## src/rtl/instr_fetch_unit_if.sv

```systemverilog
// Instruction-memory read channel between the fetch unit (master) and instruction memory (slave).
// A word read is requested with req/addr and is completed by ack/rdata.
interface instr_fetch_unit_if #(
  parameter int ADDR_W = 32
);
  logic              req;
  logic [ADDR_W-1:0] addr;
  logic              ack;
  logic [31:0]       rdata;

  modport master (output req, output addr, input ack, input rdata);
  modport slave  (input req, input addr, output ack, output rdata);
endinterface

```

## src/rtl/instr_fetch_unit.sv

```systemverilog
// MIPS fetch stage: owns the PC, issues imem reads, and fills IF/ID through a 1-entry skid buffer.
// Define MISALIGN_TRAP_EN to trap misaligned redirect targets and add the fetch_misalign output.
module instr_fetch_unit #(
  parameter logic [31:0] RESET_PC = 32'h0000_0000,
  parameter int          ADDR_W   = 32
) (
  input  logic                clk,
  input  logic                rst_n,
  instr_fetch_unit_if.master  imem,
  input  logic                stall,
  input  logic                redirect,
  input  logic [ADDR_W-1:0]   redirect_pc,
  output logic                ifid_valid,
  output logic [31:0]         ifid_instr,
  output logic [5:0]          ifid_opcode,
  output logic [ADDR_W-1:0]   ifid_pc4
`ifdef MISALIGN_TRAP_EN
  , output logic              fetch_misalign
`endif
);

  typedef enum logic [1:0] {S_IDLE, S_REQ, S_DROP, S_FULL} state_t;

  state_t            state_reg;
  logic [ADDR_W-1:0] pc_reg;
  logic [ADDR_W-1:0] redir_reg;
  logic              imem_req_reg;
  logic              ifid_valid_reg;
  logic [31:0]       ifid_instr_reg;
  logic [ADDR_W-1:0] ifid_pc4_reg;
  logic [31:0]       skid_instr_reg;
  logic [ADDR_W-1:0] skid_pc4_reg;

  logic              accept;
  logic              trap_hit;
  logic              halted;
  logic [ADDR_W-1:0] target_pc;
  logic [ADDR_W-1:0] pc_plus4;

  assign accept    = !ifid_valid_reg || !stall;
  assign target_pc = {redirect_pc[ADDR_W-1:2], 2'b00};
  assign pc_plus4  = pc_reg + ADDR_W'(4);

`ifdef MISALIGN_TRAP_EN
  logic misalign_reg;
  assign trap_hit       = redirect && (redirect_pc[1:0] != 2'b00);
  assign halted         = misalign_reg;
  assign fetch_misalign = misalign_reg;
`else
  logic unused_redirect_low;
  assign unused_redirect_low = ^redirect_pc[1:0];
  assign trap_hit            = 1'b0;
  assign halted              = 1'b0;
`endif

  assign imem.req    = imem_req_reg;
  assign imem.addr   = pc_reg;
  assign ifid_valid  = ifid_valid_reg;
  assign ifid_instr  = ifid_instr_reg;
  assign ifid_opcode = ifid_instr_reg[31:26];
  assign ifid_pc4    = ifid_pc4_reg;

  always_ff @(posedge clk or negedge rst_n) begin
    if (!rst_n) begin
      state_reg      <= S_IDLE;
      pc_reg         <= RESET_PC[ADDR_W-1:0];
      redir_reg      <= '0;
      imem_req_reg   <= 1'b0;
      ifid_valid_reg <= 1'b0;
      ifid_instr_reg <= '0;
      ifid_pc4_reg   <= '0;
      skid_instr_reg <= '0;
      skid_pc4_reg   <= '0;
`ifdef MISALIGN_TRAP_EN
      misalign_reg   <= 1'b0;
`endif
    end else if (redirect) begin
      // Redirect outranks stall and ack: whatever IF/ID or the skid holds is wrong-path.
      ifid_valid_reg <= 1'b0;
      if (trap_hit) begin
        state_reg    <= S_IDLE;
        imem_req_reg <= 1'b0;
`ifdef MISALIGN_TRAP_EN
        misalign_reg <= 1'b1;
`endif
      end else begin
`ifdef MISALIGN_TRAP_EN
        misalign_reg <= 1'b0;
`endif
        case (state_reg)
          S_REQ: begin
            if (imem.ack) begin
              pc_reg <= target_pc;
            end else begin
              redir_reg <= target_pc;
              state_reg <= S_DROP;
            end
          end
          S_DROP: begin
            if (imem.ack) begin
              pc_reg    <= target_pc;
              state_reg <= S_REQ;
            end else begin
              redir_reg <= target_pc;
            end
          end
          default: begin
            pc_reg       <= target_pc;
            state_reg    <= S_REQ;
            imem_req_reg <= 1'b1;
          end
        endcase
      end
    end else begin
      // Bubble unless IF/ID is being held; any load below overrides this.
      if (!(stall && ifid_valid_reg)) begin
        ifid_valid_reg <= 1'b0;
      end
      case (state_reg)
        S_IDLE: begin
          if (!halted) begin
            state_reg    <= S_REQ;
            imem_req_reg <= 1'b1;
          end
        end
        S_REQ: begin
          if (imem.ack) begin
            pc_reg <= pc_plus4;
            if (accept) begin
              ifid_valid_reg <= 1'b1;
              ifid_instr_reg <= imem.rdata;
              ifid_pc4_reg   <= pc_plus4;
            end else begin
              skid_instr_reg <= imem.rdata;
              skid_pc4_reg   <= pc_plus4;
              state_reg      <= S_FULL;
              imem_req_reg   <= 1'b0;
            end
          end
        end
        S_DROP: begin
          if (imem.ack) begin
            pc_reg    <= redir_reg;
            state_reg <= S_REQ;
          end
        end
        S_FULL: begin
          if (!stall) begin
            ifid_valid_reg <= 1'b1;
            ifid_instr_reg <= skid_instr_reg;
            ifid_pc4_reg   <= skid_pc4_reg;
            state_reg      <= S_REQ;
            imem_req_reg   <= 1'b1;
          end
        end
        default: state_reg <= S_IDLE;
      endcase
    end
  end

endmodule
```

## src/flat_wrapper.sv

```systemverilog
// flat-port wrapper written by rule: the top's interface ports become plain ports
module instr_fetch_unit_flat 
#(
  parameter logic [31:0] RESET_PC = 32'h0000_0000,
  parameter int          ADDR_W   = 32
)
  (clk, rst_n, stall, redirect, redirect_pc, ifid_valid, ifid_instr, ifid_opcode, ifid_pc4, imem_req, imem_addr, imem_ack, imem_rdata);
  instr_fetch_unit_if #(.ADDR_W(ADDR_W)) imem_i ();
  input  logic clk;
  input  logic rst_n;
  input  logic stall;
  input  logic redirect;
  input  logic [ADDR_W-1:0] redirect_pc;
  output logic ifid_valid;
  output logic [31:0] ifid_instr;
  output logic [5:0] ifid_opcode;
  output logic [ADDR_W-1:0] ifid_pc4;
  output wire logic [$bits(imem_i.req)-1:0] imem_req;
  output wire logic [$bits(imem_i.addr)-1:0] imem_addr;
  input wire logic [$bits(imem_i.ack)-1:0] imem_ack;
  input wire logic [$bits(imem_i.rdata)-1:0] imem_rdata;
  assign imem_req = imem_i.req;
  assign imem_addr = imem_i.addr;
  assign imem_i.ack = imem_ack;
  assign imem_i.rdata = imem_rdata;
  instr_fetch_unit #(.RESET_PC(RESET_PC), .ADDR_W(ADDR_W)) u_core (.clk(clk), .rst_n(rst_n), .imem(imem_i), .stall(stall), .redirect(redirect), .redirect_pc(redirect_pc), .ifid_valid(ifid_valid), .ifid_instr(ifid_instr), .ifid_opcode(ifid_opcode), .ifid_pc4(ifid_pc4));
endmodule
```

## config.mk

```make
export PLATFORM = asap7
export DESIGN_NAME = instr_fetch_unit_flat
export DESIGN_NICKNAME = d
export VERILOG_FILES = /design/src/rtl/instr_fetch_unit_if.sv /design/src/rtl/instr_fetch_unit.sv /design/src/flat_wrapper.sv
export SDC_FILE = /design/constraint.sdc
export NUM_CORES = 1
export LEC_CHECK = 0
export BUFFER_PORTS_ARGS = -buffer_cell BUFx2_ASAP7_75t_R
export CAP_MARGIN = 0
export CORE_MARGIN = 1
export CORE_UTILIZATION = 52
export CORNER = BC
export DETAILED_ROUTE_END_ITERATION = 12
export PLACE_DENSITY = 0.85
export SKIP_LAST_GASP = 1
export SYNTH_ARGS = -nofsm -noshare
export SYNTH_HDL_FRONTEND = slang
export SYNTH_SLANG_ARGS = --single-unit
```

## constraint.sdc

```tcl
# times in ps, capacitances in fF
create_clock -name clk -period 255 [get_ports clk]
set_input_delay 51 -clock clk [delete_from_list [all_inputs] [get_ports clk]]
set_output_delay 51 -clock clk [all_outputs]
set_load 3 [all_outputs]
```

==> results.md, run 1 <==
Logic synthesis:
- For this run, the number of Yosys warnings is 1.
- Synthesis produced 998 cells.
- After synthesis the netlist holds a flip-flop and latch count of 188.
- Dividing the synthesized area by the synthesized cell count gives 0.144 um^2.
- The synthesized netlist contains 31 unique library cells.
- For this run, the register share of the synthesized area comes to 49.4%.
- Summing every instance area after synthesis gives 144 um^2.

Cells and area:
- Of the cells placed in the final design, the portion with a size suffix greater than 1 is 33.1%.
- The fraction of the core area covered by cells at the end of the flow is 65.0%.
- The growth of design area from synthesis to finish is 23.0%.
- The number of nets in the layout is 1464.
- The number of diodes is 0.

Floorplanning:
- The number of standard-cell rows in the floorplan is 61.
- The die covers 348 um^2.
- The floorplan step set the die height to 18.7 um.
- The chip width is 18.7 um.
- The total I/O pin count is 173.
- The initial core utilization is 52.8%.
- The area inside the core boundary is 273 um^2.

Clock tree:
- The total clock buffers created by CTS is 17.
- TritonCTS built the clock tree.
- In this run the deepest clock path goes through 2 buffers.
- The clock-pin slew of the registers on the worst-case setup and hold paths is 14 ps.
- The clock tree synthesis step divided the H-tree into 4 levels.
- The number of setup buffers added after CTS is 0.
- Post-CTS repair changed the size of 0 cells.
- The clock drives 188 sinks.
- The root buffer cell is BUFx4_ASAP7_75t_R.
- The worst-skew pair later-pin latency is 66 ps.

STA:
- The final critical delay including setup and external delays is 242 ps.
- Measured against its own limit, the worst slew margin works out to 60.1%.
- The maximum achievable frequency is 4.13 GHz.
- The final count of hold timing violations is 0.
- The transition at the pin with the smallest max-transition slack is 128 ps.
- Setup repair after global routing left no endpoint under its margin.
- The max-slew violation count came to 0.
- The post-route clock period utilization is 95.0%.
- Summed over all failing endpoints, the final setup total negative slack is 0 ps.
- Between clock sinks in the finished design, the worst skew comes to 5.77 ps.
- Setup violations remaining at the end of the flow were counted as 0.

Detailed routing:
- Detailed routing placed a total of 1.47 mm of wire on M3.
- The first routing iteration left 282 violations.
- The total DRC errors in the routed layout is 0.
- Summing over every cut layer, the via total after detailed routing is 10600.
- The final routed wire length divided by cell count is 1.96 um.
- The length of routed M4 wiring is 422 um.
- The detailed router put a total of 1.02 mm of wire on M2.
- The routed via count divided by cell count is 6.92.
- The remaining antenna violation count after routing is 0.
- For this block, the routed nets add up to 3.00 mm of wire.
- The number of iterations in the first detailed-routing pass is 4.

Global route:
- The number of global-route vias before repair is 9728.
- The first global-routing pass estimated 4.79 mm of wire.
- Entering global routing, the biggest net connects 73 pins.
- The total overflow left after global routing is 0.
- The aggregate global-route resource usage is 10.6%.

Power:
- The worst-case vdd ir drop is 0.0140 V.
- The total leakage power is 87.3 nW.
- In this run the power density over the cells is 34900 nW/um^2.

Hold path:
- The worst hold path was traced through 2 stages.
- The kind of path behind the tightest hold check is in2reg.

Critical path:
- Data on the critical path arrives at its endpoint at 291 ps.
- The type of the worst setup path is reg2reg.
- The type of element capturing the critical path is a flip-flop.
- The number of cells on the worst reg-to-reg path is 6.
- The kind of start point of the critical path is a flip-flop.
- The data required time of the critical path is 303 ps.
- In this run the worst path has a maximum fanout of 72.

Run status:
- The flow ran to the end, and the final reports show no timing, DRC or antenna violations.

Placement:
- The placed wire-length estimate is 2.23 mm.
- The last weighted congestion value of the routability-driven placer is 0.567.
- In this run the tool buffered the top-level ports with 166 buffer cells.

Job:
- The total of max-cap violations is 0.
==> path summary, 6_finish.rpt <==
| path | startpoint | to | slack, ps |
|---|---|---|---|
| worst min register to register | u_core.skid_pc4_reg[29]$_DFFE_PN0P_ | u_core.skid_pc4_reg[29]$_DFFE_PN0P_ | 38 |
| worst max register to register | u_core.state_reg[1]$_DFFE_PN0P_ | u_core.ifid_pc4[19]$_DFFE_PN0P_ | 13 |
| min in group asynchronous | rst_n | u_core.ifid_instr[20]$_DFFE_PN0P_ | 2 |
| worst min-delay path | imem_rdata[15] | u_core.skid_instr_reg[15]$_DFFE_PN0P_ | 2 |
| worst max-delay path | u_core.state_reg[1]$_DFFE_PN0P_ | u_core.ifid_pc4[19]$_DFFE_PN0P_ | 13 |
| max in group asynchronous | rst_n | u_core.ifid_pc4[19]$_DFFE_PN0P_ | 162 |
==> what timing repair did <==
item / CTS / global route
setup endpoints to repair: 0 / 0
endpoints found under the hold margin: 39 / 18
hold buffers: 39 / 17
==> worst max-delay path, cell delays in order, from the launching register on <==
cell and delay, ps:
DFFASRHQNx1_ASAP7_75t_R 46, BUFx3_ASAP7_75t_R 27, NAND2x1_ASAP7_75t_R 17, AOI221x1_ASAP7_75t_R 21
BUFx24_ASAP7_75t_R 32, NAND2x1_ASAP7_75t_R 41, OA21x2_ASAP7_75t_R 25
==> placed cells by master, fill, tap and decap left out, drive strengths merged, types with 3 or more instances in the layout <==
cell type,n
BUF,291
DFFASRHQN,188
TIEHI,188
AO21,127
INV,118
NOR2,94
AOI21,68
OA211,56
NAND2,55
OA21,51
OR3,36
OAI21,24
AND2,22
AND3,18
OR2,16
XNOR2,15
OR4,11
AO221,6
AOI221,4
TIELO,4
OR5,3
CKINVDC,3
==> layout make-up <==
type / count / area (um^2)
Tie cell: 192 / 8.40
Tap cell: 122 / 3.56
Multi-Input combinational cell: 616 / 61.9
Timing Repair Buffer: 270 / 21.5
Clock buffer: 21 / 4.14
Inverter: 110 / 4.81
Sequential cell: 188 / 71.3
Fill cell: 1285 / 95.7
Clock inverter: 11 / 1.79
==> where the power goes <==
| group | internal, mW | switching (mW) | leakage (nW) |
|---|---|---|---|
| clock | 0.489 | 0.451 | 4.86 |
| combinational | 1.39 | 1.50 | 59.8 |
| sequential | 1.94 | 0.425 | 22.6 |
==> kinds of logic after synthesis <==
group | share of synthesized area [%]
xor gates and xnor gates | 1.93
other | 0.0607
DFF | 49.4
buffers and inverters | 7.64
AOI/OAI and AO/OA | 25.2
and+or+nand+nor | 15.8
==> per-layer routing <==
metal | up-vias | track usage, % | part of all wire [%]
M1 | 3922 | - | -
M2 | 5758 | 24.9 | 34
M3 | 802 | 21.0 | 49
M4 | 101 | 3.65 | 14
M5 | 0 | 2.50 | 2.9
M6 | 0 | 0 | 0
M7 | - | 0 | 0
==> cell usage after synthesis <==
cell                     count  share of area, %
NAND2x1_ASAP7_75t_R         55               3.3
AOI21x1_ASAP7_75t_R         68               5.5
XNOR2x2_ASAP7_75t_R         11               1.2
DFFASRHQNx1_ASAP7_75t_R    188                49
OR4x1_ASAP7_75t_R           11              0.78
AND2x2_ASAP7_75t_R          22               1.3
NOR2x1_ASAP7_75t_R          94               5.7
OR5x1_ASAP7_75t_R            3              0.24
OA21x2_ASAP7_75t_R          51               3.6
AO21x2_ASAP7_75t_R           3              0.21
OR3x1_ASAP7_75t_R           36               2.2
XNOR2x1_ASAP7_75t_R          4              0.49
AO221x1_ASAP7_75t_R          6              0.61
INVx1_ASAP7_75t_R          110               3.3
AO32x1_ASAP7_75t_R           1             0.081
OA211x2_ASAP7_75t_R         56               4.5
AOI22x1_ASAP7_75t_R          1              0.10
BUFx6f_ASAP7_75t_R           3              0.30
BUFx2_ASAP7_75t_R           79               4.0
AOI211x1_ASAP7_75t_R         1              0.12
AOI221x1_ASAP7_75t_R         4              0.57
XOR2x2_ASAP7_75t_R           2              0.22
AND3x1_ASAP7_75t_R          18               1.1
AO21x1_ASAP7_75t_R         124               7.5
TIELOx1_ASAP7_75t_R          1             0.030
OAI21x1_ASAP7_75t_R         24               1.9
TIEHIx1_ASAP7_75t_R          1             0.030
OR2x2_ASAP7_75t_R           16              0.97
NOR3x1_ASAP7_75t_R           1              0.11
AO22x1_ASAP7_75t_R           2              0.18
OAI22x1_ASAP7_75t_R          2              0.20
==> per-stage QoR <==
step	setup slack (ps)	area (um^2)	hold WS, ps	power, mW	cells
2_1_floorplan	28.0	152	34.1	4.61	1188
3_3_place_gp	23.1	167	37.7	5.21	1442
3_5_place_dp	19.5	167	38.0	5.26	1442
4_1_cts	16.3	176	0.112	6.20	1513
5_1_grt	9.76	177	0.00668	6.40	1530
6_report	12.7	177	1.94	6.20	1530
Note: power is estimated with default switching activity, not from simulation.
==> run 2, diff against run 1 <==
--- a/config.mk
+++ b/config.mk
@@ -5,13 +5,13 @@
 export SDC_FILE = /design/constraint.sdc
 export NUM_CORES = 1
 export LEC_CHECK = 0
-export BUFFER_PORTS_ARGS = -buffer_cell BUFx2_ASAP7_75t_R
 export CAP_MARGIN = 0
 export CORE_MARGIN = 1
 export CORE_UTILIZATION = 52
 export CORNER = BC
 export DETAILED_ROUTE_END_ITERATION = 12
-export PLACE_DENSITY = 0.85
+export DONT_BUFFER_PORTS = 1
+export PLACE_DENSITY = 0.8
 export SKIP_LAST_GASP = 1
 export SYNTH_ARGS = -nofsm -noshare
 export SYNTH_HDL_FRONTEND = slang
==> constraint.sdc (replaced) <==
# times in ps, capacitances in fF
create_clock -name clk -period 280 [get_ports clk]
set_input_delay 56 -clock clk [delete_from_list [all_inputs] [get_ports clk]]
set_output_delay 56 -clock clk [all_outputs]
set_load 3 [all_outputs]
==> run 2 against run 1 <==
  * Worst setup slack gained 10 ps
  * Sequential power shrank 8%
  * Sequential share of layout area grew 2.8 points
  * Wire length shrank 1.5%
  * Combinational power shrank 22%
  * First-iteration DRC count shrank 13%
  * Global-route usage shrank 0.38 points
  * Largest power group unchanged
  * Highest routed layer unchanged
==> results.md, run 2 (synthesized netlist as in run 1, its figures left out) <==
Run status:
- The flow ran to the end, and the final reports show no timing, DRC or antenna violations.

Global route:
- For this run, global-route usage on M2 was measured as 24.1%.
- The aggregate global-route resource usage is 10.2%.
- The first global-routing pass estimated 4.56 mm of wire.
- Global routing finished with a remaining overflow of 0.
- The global-route track usage on M3 is 19.4%.
- After global routing, the most crowded layer is M2.
- The largest net degree at the start of global routing is 189.
- The number of global-route vias before repair came to 8689.
- The global-route track usage on M4 is 4.71%.

Critical path:
- For the worst setup path, the data required time is 328 ps.
- The critical path is of the reg2reg type.
- The worst reg-to-reg path cell count is 6.
- Along the worst path, the maximum fanout reaches 34.
- The arrival time at the worst endpoint is 305 ps.
- The reg-to-reg critical path endpoint is u_core.ifid_pc4[25]$_DFFE_PN0P_.
- The most critical setup path has its endpoint at u_core.ifid_pc4[25]$_DFFE_PN0P_.
- STA classifies the critical path endpoint as a flip-flop.
- The critical path contains buffers and inverters numbering 2 combined.
- Counting buffers and inverters, the worst setup path is 6 cells deep.
- The slowest stage of the critical path belongs to the cell DFFASRHQNx1_ASAP7_75t_R.
- Traced cell by cell, the critical path runs through BUFx3 > NAND2x1 > AOI221x1 > BUFx3 > NAND2x1 > OA21x2.
- In this run the critical register-to-register path is launched from u_core.state_reg[1]$_DFFE_PN0P_.
- The worst setup path is launched from a flip-flop.
- Grouping stages by cell kind, the critical path spends the most delay in buffers and inverters.
- Tracing the worst setup path back leads to its startpoint at u_core.state_reg[1]$_DFFE_PN0P_.
- Across all register-to-register paths, the minimum setup slack is 23 ps.
- In this design, the stage delay of the slowest critical-path cell is 59 ps.

STA:
- Summed over all failing endpoints, the final setup total negative slack is 0 ps.
- After layout, the worst path uses 91.8% of the clock period.
- Setup violations remaining at the end of the flow were counted as 0.
- The transition at the pin with the smallest max-transition slack is 234 ps.
- The final hold slack is 4.34 ps.
- The final critical delay including setup and external delays is 257 ps.
- The maximum achievable frequency is 3.89 GHz.
- Across all setup checks in the final design, the least slack found is 22.9 ps.
- On the final layout, the worst clock skew is 5.17 ps.
- The final count of hold timing violations was 0.
- The max-slew violation count came to 0.
- Setup repair after global routing left no endpoint under its margin.
- The relative slew slack is 27.0%.

Placement:
- The standard cell area after detailed placement is 153 um^2.
- The count of input and output buffers is 0.
- At the end of routability-driven placement, the weighted congestion stood at 0.533.
- The placed wire-length estimate is 2.04 mm.
- At the placement stage, the worst setup path has a slack of 33.7 ps.

Cells and area:
- The number of diodes is 0.
- The growth of design area from synthesis to finish is 15.0%.
- The count of filler cells inserted in the layout is 1318.
- Once layout is complete, the utilization of the core stands at 60.7%.
- The final design area excluding fillers is 166 um^2.
- In the layout the commonest cells are DFFASRHQNx1_ASAP7_75t_R (188), TIEHIx1_ASAP7_75t_R (188), AO21x1_ASAP7_75t_R (124).
- After the last flow step, the layout net total stands at 1323.
- The share of layout cells above drive strength 1 is 25.6%.

Job:
- The total of max-cap violations is 0.

Clock tree:
- The clock-pin slew of the registers on the worst-case setup and hold paths is 16 ps.
- Counting the buffers created by CTS gives 17.
- The root buffer cell is BUFx4_ASAP7_75t_R.
- Once the clock tree was built, the setup fixing pass inserted 0 buffers.
- The number of clock sinks seen by CTS is 188.
- The buffer levels on the longest clock path is 2.
- The number of H-tree branching levels is 4.
- The CTS tree is built.
- The worst-skew pair later-pin latency is 65 ps.

Detailed routing:
- After detailed routing, the average wire length per cell comes to 2.13 um.
- After detailed routing, the number of vias per cell comes to 7.26.
- In the routed design, unresolved DRC markers number 0.
- Wires add up to 2.95 mm.
- Summed over all nets, wire length on M4 after detailed routing comes to 470 um.
- The M3 wire length is 1.37 mm.
- In the final routing, the length of wire on M2 measures 1.01 mm.
- The number of iterations in the first detailed-routing pass is 4.
- In this run the remaining antenna-violating nets after routing total 0.
- The total via count after detailed routing is 10100.
- The detailed router finished its first iteration with 245 violations.

Floorplanning:
- The initial utilization of the core area, before any placement, comes to 52.8%.
- The total I/O pin count is 173.
- The full die area is 348 um^2.
- The chip width is 18.7 um.
- The number of standard-cell rows in the floorplan is 61.
- The height of the chip is 18.7 um.
- The core region is 273 um^2.

Power:
- Power spread over the standard cell area amounts to 31700 nW/um^2.
- The analysis attributes to cell leakage a power of 79.0 nW.
- The worst-case vdd ir drop is 0.0120 V.

Hold path:
- The kind of path behind the tightest hold check is in2reg.
## run 2: changes by cell type in the layout (fill, tap and decap cells not counted), moves of 2 or more
cell	before	now
BUFx12_ASAP7_75t_R	3	1
CKINVDCx6p67_ASAP7_75t_R	2	0
BUFx16f_ASAP7_75t_R	0	2
BUFx8_ASAP7_75t_R	0	3
INVx5_ASAP7_75t_R	5	8
BUFx3_ASAP7_75t_R	34	18
BUFx2_ASAP7_75t_R	222	101
BUFx6f_ASAP7_75t_R	13	8
INVx4_ASAP7_75t_R	3	1
## run 2: stage by stage
stage               std cells  total power [mW]
floorplan                1188              4.20
global placement         1254              4.37
detailed placement       1254              4.41
CTS                      1349              5.26
global route             1388              5.43
finish                   1388              5.26
## run 2: final cells by class
| type | instances | area (um^2) | area share [%] |
|---|---|---|---|
| tie cells | 192 | 8.40 | 5.07 |
| clock inverters | 10 | 0.977 | 0.589 |
| multi-input cells | 616 | 61.9 | 37.3 |
| repair buffers | 129 | 10.8 | 6.54 |
| clock buffers | 21 | 4.02 | 2.43 |
| flip-flops and latches | 188 | 71.3 | 43.0 |
| inverters | 110 | 4.81 | 2.90 |
| well taps | 122 | 3.56 | 2.15 |
## run 2: worst min path at each step
stage                                        startpoint                                  end  slack (ps)  cells past startpoint
floorplan           u_core.skid_pc4_reg[29]$_DFFE_PN0P_  u_core.skid_pc4_reg[29]$_DFFE_PN0P_          37                      1
global placement    u_core.skid_pc4_reg[29]$_DFFE_PN0P_  u_core.skid_pc4_reg[29]$_DFFE_PN0P_          38                      1
detailed placement  u_core.skid_pc4_reg[29]$_DFFE_PN0P_  u_core.skid_pc4_reg[29]$_DFFE_PN0P_          38                      1
CTS                                     redirect_pc[18]     u_core.imem.addr[18]$_DFFE_PN0P_           1                      2
global route                            redirect_pc[18]     u_core.redir_reg[18]$_DFFE_PN0P_         0.1                      2
finish                                   redirect_pc[8]      u_core.redir_reg[8]$_DFFE_PN0P_           4                      2
## run 2: worst reg2reg max path, stage by stage, from the launching register on
cell and delay, ps:
DFFASRHQNx1_ASAP7_75t_R 59, BUFx3_ASAP7_75t_R 29, NAND2x1_ASAP7_75t_R 15, AOI221x1_ASAP7_75t_R 16, BUFx3_ASAP7_75t_R 37, NAND2x1_ASAP7_75t_R 58
OA21x2_ASAP7_75t_R 28
## run 2: power by group
| group | total, mW | switching (mW) | internal [mW] |
|---|---|---|---|
| Clock | 0.818 | 0.395 | 0.423 |
| Sequential | 2.18 | 0.412 | 1.77 |
| Combinational | 2.26 | 1.25 | 1.01 |
## run 2: timing repair
item / in CTS / in global routing
hold endpoints to repair: 253 / 45
endpoints found under the setup margin: 0 / 0
hold buffers: 64 / 37
## run 2: metal layers
layer	vias up	share of wire [%]
M1	3635	-
M3	796	47
M5	0	3.2
M7	-	0
M4	105	16
M2	5537	34
M6	0	0
